`config.mk`:
```
export PLATFORM = asap7
export DESIGN_NAME = adat_i2s_serializer
export DESIGN_NICKNAME = d
export VERILOG_FILES = /design/src/rtl/adat_i2s_serializer.sv
export SDC_FILE = /design/constraint.sdc
export NUM_CORES = 1
export LEC_CHECK = 0
export ABC_CLOCK_PERIOD_IN_PS = 210
export BUFFER_PORTS_ARGS = -buffer_cell BUFx2_ASAP7_75t_R
export CAP_MARGIN = 20
export CORE_AREA = 1.5 1.5 9.6 7.4
export CORNER = BC
export CTS_CLUSTER_SIZE = 14
export DETAILED_ROUTE_END_ITERATION = 8
export DIE_AREA = 0 0 11.1 8.9
export HOLD_SLACK_MARGIN = 10.0
export PLACE_DENSITY = 0.78
export SYNTH_ARGS = -nofsm -noshare
export SYNTH_HDL_FRONTEND = slang
export SYNTH_SLANG_ARGS = --single-unit
```
`constraint.sdc`:
```
# times in ps, capacitances in fF
create_clock -name clk_i -period 210 [get_ports clk_i]
set_input_delay 10.5 -clock clk_i [delete_from_list [all_inputs] [get_ports clk_i]]
set_output_delay 10.5 -clock clk_i [all_outputs]
set_load 1 [all_outputs]
```
`src/rtl/adat_i2s_serializer.sv`:
```
// Reads decoded ADAT frames from the channel buffer and serialises the 8 channels
// as four stereo I2S lanes (64 BCLK per frame, 24-bit MSB-first samples in 32-bit slots).
module adat_i2s_serializer #(
  parameter int CIRC_BUF_BITS = 3,
  parameter int FRAME_LAG     = 0
) (
  input  logic                     clk_i,
  input  logic                     reset_i,
  output logic [CIRC_BUF_BITS+7:0] read_addr_o,
  input  logic                     read_data_i,
  input  logic [CIRC_BUF_BITS-1:0] last_good_frame_idx_i,
  input  logic                     has_sync_i,
  output logic                     bclk_o,
  output logic                     lrclk_o,
  output logic [3:0]               sdata_o,
  output logic                     frame_start_o
);

  localparam logic [CIRC_BUF_BITS-1:0] LAG = CIRC_BUF_BITS'(FRAME_LAG);

  logic [3:0]               r_phase;
  logic [5:0]               r_slot;
  logic [3:0]               r_stage;
  logic [CIRC_BUF_BITS-1:0] r_frame;
  logic                     r_mute;

  logic [5:0]               w_tgt_slot;
  logic [4:0]               w_j;
  logic [4:0]               w_bit_idx;
  logic                     w_bit_valid;
  logic [3:0]               w_cap_idx;
  logic [1:0]               w_cap_lane;
  logic                     w_addr_phase;
  logic                     w_cap_phase;
  logic                     w_slot_start;
  logic                     w_latch;
  logic [CIRC_BUF_BITS-1:0] w_lag_frame;

  // Fetches in slot s prepare the bits shown in slot s+1; slot bit j carries sample bit j-1.
  always_comb begin
    w_tgt_slot   = r_slot + 6'd1;
    w_j          = w_tgt_slot[4:0];
    w_bit_idx    = w_j - 5'd1;
    w_bit_valid  = (w_j != 5'd0) && (w_j <= 5'd24);
    w_cap_idx    = r_phase - 4'd2;
    w_cap_lane   = w_cap_idx[1:0];
    w_addr_phase = (r_phase <= 4'd3);
    w_cap_phase  = (r_phase >= 4'd2) && (r_phase <= 4'd5);
    w_slot_start = (r_phase == 4'd0);
    w_latch      = w_slot_start && (r_slot == 6'd63);
    w_lag_frame  = last_good_frame_idx_i - LAG;
  end

  always_ff @(posedge clk_i or posedge reset_i) begin
    if (reset_i) begin
      r_phase       <= 4'd0;
      r_slot        <= 6'd0;
      r_stage       <= 4'd0;
      r_frame       <= '0;
      r_mute        <= 1'b1;
      read_addr_o   <= '0;
      bclk_o        <= 1'b0;
      lrclk_o       <= 1'b0;
      sdata_o       <= 4'd0;
      frame_start_o <= 1'b0;
    end else begin
      r_phase       <= r_phase + 4'd1;
      if (r_phase == 4'd15) begin
        r_slot <= r_slot + 6'd1;
      end
      bclk_o        <= r_phase[3];
      frame_start_o <= w_slot_start && (r_slot == 6'd0);

      if (w_slot_start) begin
        lrclk_o <= r_slot[5];
        sdata_o <= r_mute ? 4'd0 : r_stage;
      end

      // Lane L address goes out at phase L, its data returns one clk later.
      if (w_addr_phase) begin
        read_addr_o <= {r_frame, r_phase[1:0], w_tgt_slot[5], w_bit_idx};
      end
      if (w_cap_phase) begin
        r_stage[w_cap_lane] <= w_bit_valid & read_data_i;
      end

      // Slot 63 fetches for slot 0, which is always zero, so relatching here is safe.
      if (w_latch) begin
        r_frame <= w_lag_frame;
        r_mute  <= ~has_sync_i;
      end
    end
  end

endmodule
```
==> results.sh, run 1 <==
export IMPL_power_density_mw_per_mm2=11180
export IMPL_grt_pass1_wl_um=719
export IMPL_antenna_cells=0
export IMPL_power_total_mw=0.3407
export IMPL_critPathCaptureType="register"
export IMPL_setup_violations=0
export IMPL_syn_avg_cell_area_um2=0.1570
export IMPL_slew_headroom=0.6826
export IMPL_finalHoldViolCount=0
export IMPL_startpoint_type="register"
export IMPL_grt_pass1_vias=1521
export IMPL_use_m2=0.1290
export IMPL_die_h_um=8.900
export IMPL_grt_busiest_layer="M2"
export IMPL_fin_nets=237
export IMPL_setup_ws_ps=35.30
export IMPL_instances_no_fill=273
export IMPL_cts_num_sinks=36
export IMPL_rows=21
export IMPL_syn_inst=160
export IMPL_ys_warn_count=1
export IMPL_power_leakage_nw=15.12
export IMPL_yosys_top_cells_area="DFFASRHQNx1, OA21x2, INVx1"
export IMPL_fmax_mhz=5724
export IMPL_drtIter0Drc=26
export IMPL_cts_htree_levels=2
export IMPL_synth_cell_types=23
export IMPL_report_final_slew_viol_count=0
export IMPL_yosysTopAreaCell="DFFASRHQNx1"
export IMPL_syn_cell_area_um2=25.12
export IMPL_hold_class="in2async"
export IMPL_synth_top_area_share=0.5432
export IMPL_top_level_ports=25
export IMPL_place_ws_ps=39.98
export IMPL_cts_made_buffers=5
export IMPL_wl_m3_um=206
export IMPL_wl_per_cell_um=1.593
export IMPL_cts_resized=0
export IMPL_status="complete, no violations"
export IMPL_grt_remaining_overflow=0
export IMPL_place_congestion=0.5012
export IMPL_drv_cap=0
export IMPL_die_w_um=11.10
export IMPL_cts_root_buf="BUFx2"
export IMPL_dp_hpwl_um=334.3
export IMPL_fp_dieArea_um2=98.79
export IMPL_routed_wl_um=435
export IMPL_fin_crit_sh=0.8319
export IMPL_required_ps=235
export IMPL_period_needed_ps=174.7
export IMPL_initial_core_util=0.5506
export IMPL_clockBufferDepth=2
export IMPL_portBuffers=24
export IMPL_clkLatencyLatePin_ps=38
export IMPL_grtUsagem4=0.02319
export IMPL_whs_ps=15.25
export IMPL_firstDrtPassIters=2
export IMPL_cp_max_fo=12
export IMPL_syn2layout_area_growth_pct=21.30
export IMPL_dr_wl_m4_um=46
export IMPL_placed_cell_area_um2=29.28
export IMPL_rsz0062_at_grt="false"
export IMPL_yosysSeqAreaShare=0.5432
export IMPL_final_area_um2=30.47
export IMPL_worst_pin_slew_ps=101.6
export IMPL_numPlacedInstances=258
export IMPL_drcViolationCount=0
export IMPL_clkTransAtPathRegs_ps=23
export IMPL_antenna_left=0
export IMPL_avgViaCountPerCell=5.971
export IMPL_cp_arrival_ps=200
export IMPL_cts_tree="built"
export IMPL_worst_setup_path_type="reg2reg"
export IMPL_synth_seq_cells=36
export IMPL_cts_setup_buffers=0
export IMPL_cts_hold_buf=7
export IMPL_fin_util=0.6679
export IMPL_grtUsagem3=0.1037
export IMPL_drive_gt1_frac=0.3203
export IMPL_m2Wirelength_um=167
export IMPL_finalSetupTns_ps=0
export IMPL_clock_skew_final_ps=3.120
export IMPL_core_area_um2=45.62
export IMPL_vias=1630
export IMPL_peakVddDrop_mv=4.050
export IMPL_grt_start_max_net_pins=22
export IMPL_track_usage=0.05601
[cells in the final DEF (no fill, tap or decap), types with 3 or more instances in the layout]
cell          n
AND3x1        4
AND4x1        5
AOI21x1       5
BUFx2        38
BUFx3         7
DFFASRHQNx1  36
INVx1        30
NAND2x1      11
NOR2x1        3
OA21x2       16
OAI21x1      10
OR3x1         5
OR4x1         5
OR5x1         5
TIEHIx1      36
XNOR2x2       3
XOR2x2        3
[worst max-delay path, stage by stage, from the launching register on]
cell and delay [ps]:
DFFASRHQNx1 58, BUFx3 26, NAND2x1 32, BUFx6f 26
OA21x2 18
[final timing paths]
path / end / depth (start not counted) / slack [ps] / startpoint
hold / removal: read_addr_o[9] / 4 / 15 / reset_i
max in group asynchronous: r_phase[0] / 5 / 128 / reset_i
min in group clk_i: r_mute / 4 / 15 / has_sync_i
setup reg to reg: read_addr_o[2] / 4 / 35 / r_phase[3]
setup / recovery: read_addr_o[2] / 4 / 35 / r_phase[3]
hold reg to reg: r_stage[2] / 1 / 40 / r_stage[2]
[per-layer routing]
layer | up-vias | share of wire
M7 | - | 0
M5 | 0 | 0.032
M6 | 0 | 0
M3 | 101 | 0.47
M2 | 890 | 0.38
M4 | 19 | 0.11
M1 | 620 | -
[power by group]
part	switching, mW	total [mW]	internal [mW]
registers	0.00191	0.170	0.168
clock network	0.0816	0.147	0.0655
logic	0.0156	0.0240	0.00838
total	0.0991	0.341	0.242
[sequential cells by signal (all words and copies together) (netlist names)]
signal and count:
read_addr_o 11, r_slot 6, r_phase 4, r_stage 4, sdata_o 4, r_frame 3, bclk_o 1, frame_start_o 1
lrclk_o 1, r_mute 1
[logic make-up after synthesis]
group	after synthesis	synth area share
buffers and inverters	41	0.09634
AND/OR/NAND/NOR	43	0.1718
XOR/XNOR	8	0.05223
other	1	0.001741
flip-flops	36	0.5432
AO/OA/AOI/OAI	31	0.1346
[cells in the mapped netlist]
| library cell | n |
|---|---|
| INVx1 | 30 |
| OR5x1 | 5 |
| AND2x2 | 2 |
| OR4x1 | 5 |
| OR3x1 | 5 |
| XOR2x2 | 3 |
| XNOR2x1 | 2 |
| AND3x1 | 4 |
| AND4x2 | 2 |
| NAND2x1 | 11 |
| OA21x2 | 16 |
| NOR2x1 | 3 |
| DFFASRHQNx1 | 36 |
| OAI21x1 | 10 |
| TIEHIx1 | 1 |
| AND5x2 | 1 |
| AOI21x1 | 5 |
| BUFx4f | 3 |
| BUFx3 | 2 |
| BUFx2 | 4 |
| AND4x1 | 5 |
| XNOR2x2 | 3 |
| BUFx6f | 2 |
[final cells by class]
class,instances,area (µm²)
Tap cell,42,1.225
Sequential cell,36,13.65
Tie cell,36,1.575
Inverter,30,1.312
Fill cell,239,15.15
Timing Repair Buffer,39,3.018
Clock buffer,8,0.6853
Multi-Input combinational cell,82,9.010
No activity file was read; power rests on OpenSTA's default activity.
==> run 2, diff against run 1 <==
ABC_CLOCK_PERIOD_IN_PS = 180   (was 210)
clock period = 180 ps   (was 210 ps; I/O delays follow)
==> run 2 against run 1 <==
Against the previous run:
- cell count is 4.0% higher
- first-iteration DRC count increased by 15%
- sequential power increased by 16%
- worst setup slack got worse by 14 ps
==> results.sh, run 2 (synthesized netlist as in run 1, its figures left out) <==
export IMPL_top_level_ports=25
export IMPL_clock_skew_final_ps=4.009
export IMPL_track_usage=0.06163
export IMPL_slew_headroom=0.8636
export IMPL_startpoint="r_phase[3]"
export IMPL_hold_class="in2reg"
export IMPL_core_area_um2=45.62
export IMPL_worst_setup_path_type="reg2reg"
export IMPL_crit_end="r_slot[2]"
export IMPL_rows=21
export IMPL_grt_start_max_net_pins=14
export IMPL_setup_violations=0
export IMPL_routed_wl_um=461
export IMPL_initial_core_util=0.5506
export IMPL_fin_nets=248
export IMPL_grtUsagem4=0.02116
export IMPL_fin_crit_sh=0.8826
export IMPL_r2r_cells=4
export IMPL_drive_gt1_frac=0.3512
export IMPL_cp_arrival_ps=183
export IMPL_avgViaCountPerCell=5.979
export IMPL_cp_max_fo=4
export IMPL_grt_busiest_layer="M3"
export IMPL_cts_htree_levels=2
export IMPL_cts_made_buffers=5
export IMPL_wl_per_cell_um=1.623
export IMPL_cts_tree="built"
export IMPL_largest_reg_flops=11
export IMPL_drcViolationCount=0
export IMPL_cts_num_sinks=36
export IMPL_use_m2=0.1299
export IMPL_drv_cap=0
export IMPL_whs_ps=11.67
export IMPL_finalHoldViolCount=0
export IMPL_critPathCaptureType="register"
export IMPL_syn2layout_area_growth_pct=26.00
export IMPL_grtUsagem3=0.1303
export IMPL_grt_pass1_wl_um=776
export IMPL_startpoint_type="register"
export IMPL_drtIter0Drc=30
export IMPL_cts_setup_buffers=0
export IMPL_finalSetupTns_ps=0
export IMPL_r2r_slack_ps=21
export IMPL_rr_endpoint="r_slot[2]"
export IMPL_r2r_start="r_phase[3]"
export IMPL_layout_commonest_cell="BUFx2"
export IMPL_clkLatencyLatePin_ps=38
export IMPL_antenna_left=0
export IMPL_fmax_mhz=6294
export IMPL_grt_remaining_overflow=0
export IMPL_clkTransAtPathRegs_ps=25
export IMPL_worst_pin_slew_ps=43.65
export IMPL_status="complete, no violations"
export IMPL_grt_pass1_vias=1679
export IMPL_fp_dieArea_um2=98.79
export IMPL_cts_root_buf="BUFx2"
export IMPL_required_ps=204
export IMPL_firstDrtPassIters=2
export IMPL_die_h_um=8.900
export IMPL_top_register="read_addr_o"
export IMPL_clockBufferDepth=2
export IMPL_antenna_cells=0
export IMPL_report_final_slew_viol_count=0
export IMPL_top_regs="read_addr_o x11, r_slot x6"
export IMPL_portBuffers=24
export IMPL_period_needed_ps=158.9
export IMPL_rsz0062_at_grt="false"
export IMPL_dp_hpwl_um=360.2
export IMPL_peakVddDrop_mv=5.768
export IMPL_die_w_um=11.10
export IMPL_power_leakage_nw=16.52
export IMPL_vias=1698
export IMPL_final_cell_mix="BUFx2, DFFASRHQNx1, TIEHIx1, INVx1"
export IMPL_power_density_mw_per_mm2=14700
export IMPL_num_fill_cells=238
export IMPL_place_congestion=0.5268
## run 2: how the worst min path moves through the flow
stage,cells past startpoint,from,to
after CTS,4,has_sync_i,r_mute
final,4,has_sync_i,r_mute
after global routing,4,has_sync_i,r_mute
after floorplan,3,read_data_i,r_stage[0]
after detailed placement,2,reset_i,r_frame[1]
after global placement,2,reset_i,r_frame[1]
## run 2: timing repair
| action | 4_1_cts | 5_1_grt |
|---|---|---|
| hold buffers | 10 | 0 |
| endpoints found under the hold margin | 18 | 0 |
| gates resized for setup | 0 | 0 |
## run 2: layout make-up
class,count,area [µm²],share of cell area
flip-flops and latches,36,13.65,0.4311
multi-input cells,82,9.010,0.2847
well taps,42,1.225,0.03869
tie cells,36,1.575,0.04975
repair buffers,50,3.878,0.1225
inverters,30,1.312,0.04146
clock buffers,8,1.006,0.03178
## run 2: power by group
group          switching (mW)  internal (mW)  total, mW
sequential            0.00220          0.196      0.198
clock                   0.100          0.137      0.237
combinational          0.0189         0.0114     0.0303
total                   0.121          0.344      0.465
## run 2: per-stage QoR
step / worst slack, ps / cell area (µm²) / power [mW] / util / cells
2_1_floorplan: 18.81 / 26.65 / 0.2212 / - / 195
3_3_place_gp: 31.72 / 29.92 / 0.2289 / 0.6558 / 266
3_5_place_dp: 27.53 / 29.92 / 0.2293 / 0.6558 / 266
4_1_cts: 21.56 / 31.65 / 0.4659 / 0.6938 / 284
5_1_grt: 16.86 / 31.65 / 0.4776 / 0.6938 / 284
6_report: 21.12 / 31.65 / 0.4652 / 0.6938 / 284
## run 2: worst max-delay path: stages, from the launching register on
cell and delay [ps]:
DFFASRHQNx1 53, OR4x1 34, BUFx3 20, OR3x1 26, XNOR2x1 10
## run 2: metal layers
layer	wire length, µm	part of all wire
M2	167	0.36
M3	243	0.53
M4	37	0.080
M5	13	0.028
M6	0	0
M7	0	0
==> run 3, diff against run 2 <==
CORE_AREA = 1.5 1.5 8.3 8.5   (was 1.5 1.5 9.6 7.4)
DIE_AREA = 0 0 9.8 10   (was 0 0 11.1 8.9)
PLACE_DENSITY = 0.75   (was 0.78)
==> run 3 against run 2 <==
Against the previous run:
- via count is 2.3% lower
- total power is 12% lower
- highest routed layer unchanged
- critical endpoint is now read_addr_o[2]
- sequential cell count stayed put
- utilization is 0.46 points lower
- largest cell class unchanged
- sequential share of layout area is 0.34 points higher
- clock power is 24% lower
- non-clock buffer count is 3 lower
==> results.sh, run 3 (synthesized netlist as in run 1, its figures left out) <==
export IMPL_status="complete, no violations"
export IMPL_slew_headroom=0.8372
export IMPL_cts_hold_buf=8
export IMPL_drive_gt1_frac=0.3403
export IMPL_period_needed_ps=164.7
export IMPL_final_cell_mix="BUFx2, DFFASRHQNx1, TIEHIx1, INVx1, OA21x2"
export IMPL_cts_setup_buffers=0
export IMPL_required_ps=204
export IMPL_cts_root_buf="BUFx2"
export IMPL_routed_wl_um=430
export IMPL_finalSetupTns_ps=0
export IMPL_power_leakage_nw=16.13
export IMPL_syn2layout_area_growth_pct=25.02
export IMPL_grt_pass1_wl_um=721
export IMPL_rows=25
export IMPL_startpoint_type="register"
export IMPL_placed_cell_area_um2=30.03
export IMPL_cts_htree_levels=2
export IMPL_grt_start_max_net_pins=17
export IMPL_worst_pin_slew_ps=52.09
export IMPL_cp_max_fo=14
export IMPL_firstDrtPassIters=3
export IMPL_avgViaCountPerCell=5.760
export IMPL_clkTransAtPathRegs_ps=23
export IMPL_power_total_mw=0.4083
export IMPL_wl_per_cell_um=1.493
export IMPL_cts_resized=0
export IMPL_drtIter0Drc=15
export IMPL_fin_nets=245
export IMPL_core_area_um2=45.56
export IMPL_m2Wirelength_um=148
export IMPL_whs_ps=14.15
export IMPL_cts_tree="built"
export IMPL_clock_skew_final_ps=3.335
export IMPL_vias=1659
export IMPL_grt_remaining_overflow=0
export IMPL_dr_wl_m4_um=32
export IMPL_power_density_mw_per_mm2=13000
export IMPL_wl_m3_um=231
export IMPL_critPathCaptureType="register"
export IMPL_dp_hpwl_um=333.4
export IMPL_place_congestion=0.5259
export IMPL_hold_class="in2async"
export IMPL_final_area_um2=31.41
export IMPL_track_usage=0.05749
export IMPL_worst_setup_path_type="reg2reg"
export IMPL_r2r_cells=5
export IMPL_antenna_left=0
export IMPL_fmax_mhz=6072
export IMPL_die_w_um=9.800
export IMPL_rsz0062_at_grt="false"
export IMPL_antenna_cells=0
export IMPL_finalHoldViolCount=0
export IMPL_top_register="read_addr_o"
export IMPL_layout_commonest_cell="BUFx2"
export IMPL_die_h_um=10
export IMPL_largest_reg_flops=11
export IMPL_fin_crit_sh=0.9149
export IMPL_cp_arrival_ps=189
export IMPL_drv_cap=0
export IMPL_top_regs="read_addr_o x11, r_slot x6"
export IMPL_r2r_start="r_phase[2]"
export IMPL_report_final_slew_viol_count=0
export IMPL_setup_violations=0
export IMPL_initial_core_util=0.5514
export IMPL_grt_pass1_vias=1580
export IMPL_cts_num_sinks=36
export IMPL_peakVddDrop_mv=2.955
export IMPL_portBuffers=24
export IMPL_instances_no_fill=288
export IMPL_cts_made_buffers=5
export IMPL_top_level_ports=25
export IMPL_clockBufferDepth=2
export IMPL_rr_endpoint="read_addr_o[2]"
export IMPL_clkLatencyLatePin_ps=38
export IMPL_drcViolationCount=0
export IMPL_r2r_slack_ps=15
export IMPL_numPlacedInstances=272
export IMPL_fp_dieArea_um2=98.00
-- run 3: cell types whose count changed in the layout (fill, tap and decap cells not counted) --
cell / before / now
BUFx8: 1 / 2
BUFx12: 2 / 0
BUFx6f: 0 / 1
BUFx2: 39 / 38
BUFx3: 16 / 13
-- run 3: how the worst max path moves through the flow --
stage	endpoint	from	depth (start not counted)	slack [ps]
2_1_floorplan	r_slot[4]	r_phase[2]	3	19
3_3_place_gp	r_slot[4]	r_slot[0]	3	24
3_5_place_dp	r_slot[4]	r_slot[0]	3	20
4_1_cts	read_addr_o[5]	r_slot[0]	3	18
5_1_grt	read_addr_o[2]	r_phase[2]	5	10
6_report	read_addr_o[2]	r_phase[2]	5	15
-- run 3: layout make-up --
class / count / area (µm²)
multi-input combinational: 82 / 9.010
tie: 36 / 1.575
tap: 50 / 1.458
inverter: 30 / 1.312
fill: 243 / 14.16
timing repair buffer: 47 / 3.689
clock buffer: 7 / 0.7144
sequential: 36 / 13.65
-- run 3: report_power, final --
group / internal, mW / switching, mW
clock: 0.0872 / 0.0934
combinational: 0.0110 / 0.0187
sequential: 0.196 / 0.00228
-- run 3: metal layers --
| metal | GRT usage | vias to the layer above | share of wire |
|---|---|---|---|
| M1 | - | 635 | - |
| M2 | 0.1141 | 916 | 0.34 |
| M3 | 0.1209 | 85 | 0.54 |
| M4 | 0.02163 | 23 | 0.074 |
| M5 | 0.02243 | 0 | 0.037 |
| M6 | 0 | 0 | 0 |
| M7 | 0 | - | 0 |
-- run 3: stage by stage --
stage                     setup WS [ps]    util
after floorplan                   18.81       -
after global placement            23.98  0.6592
after detailed placement          19.88  0.6592
after CTS                         17.71  0.6877
after global routing              10.13  0.6893
final                             15.31  0.6893
-- run 3: critical path, stage by stage (launching register included) --
cell and delay (ps):
DFFASRHQNx1 51, BUFx3 22, NAND2x1 21, BUFx6f 25
NAND2x1 10, OA21x2 17
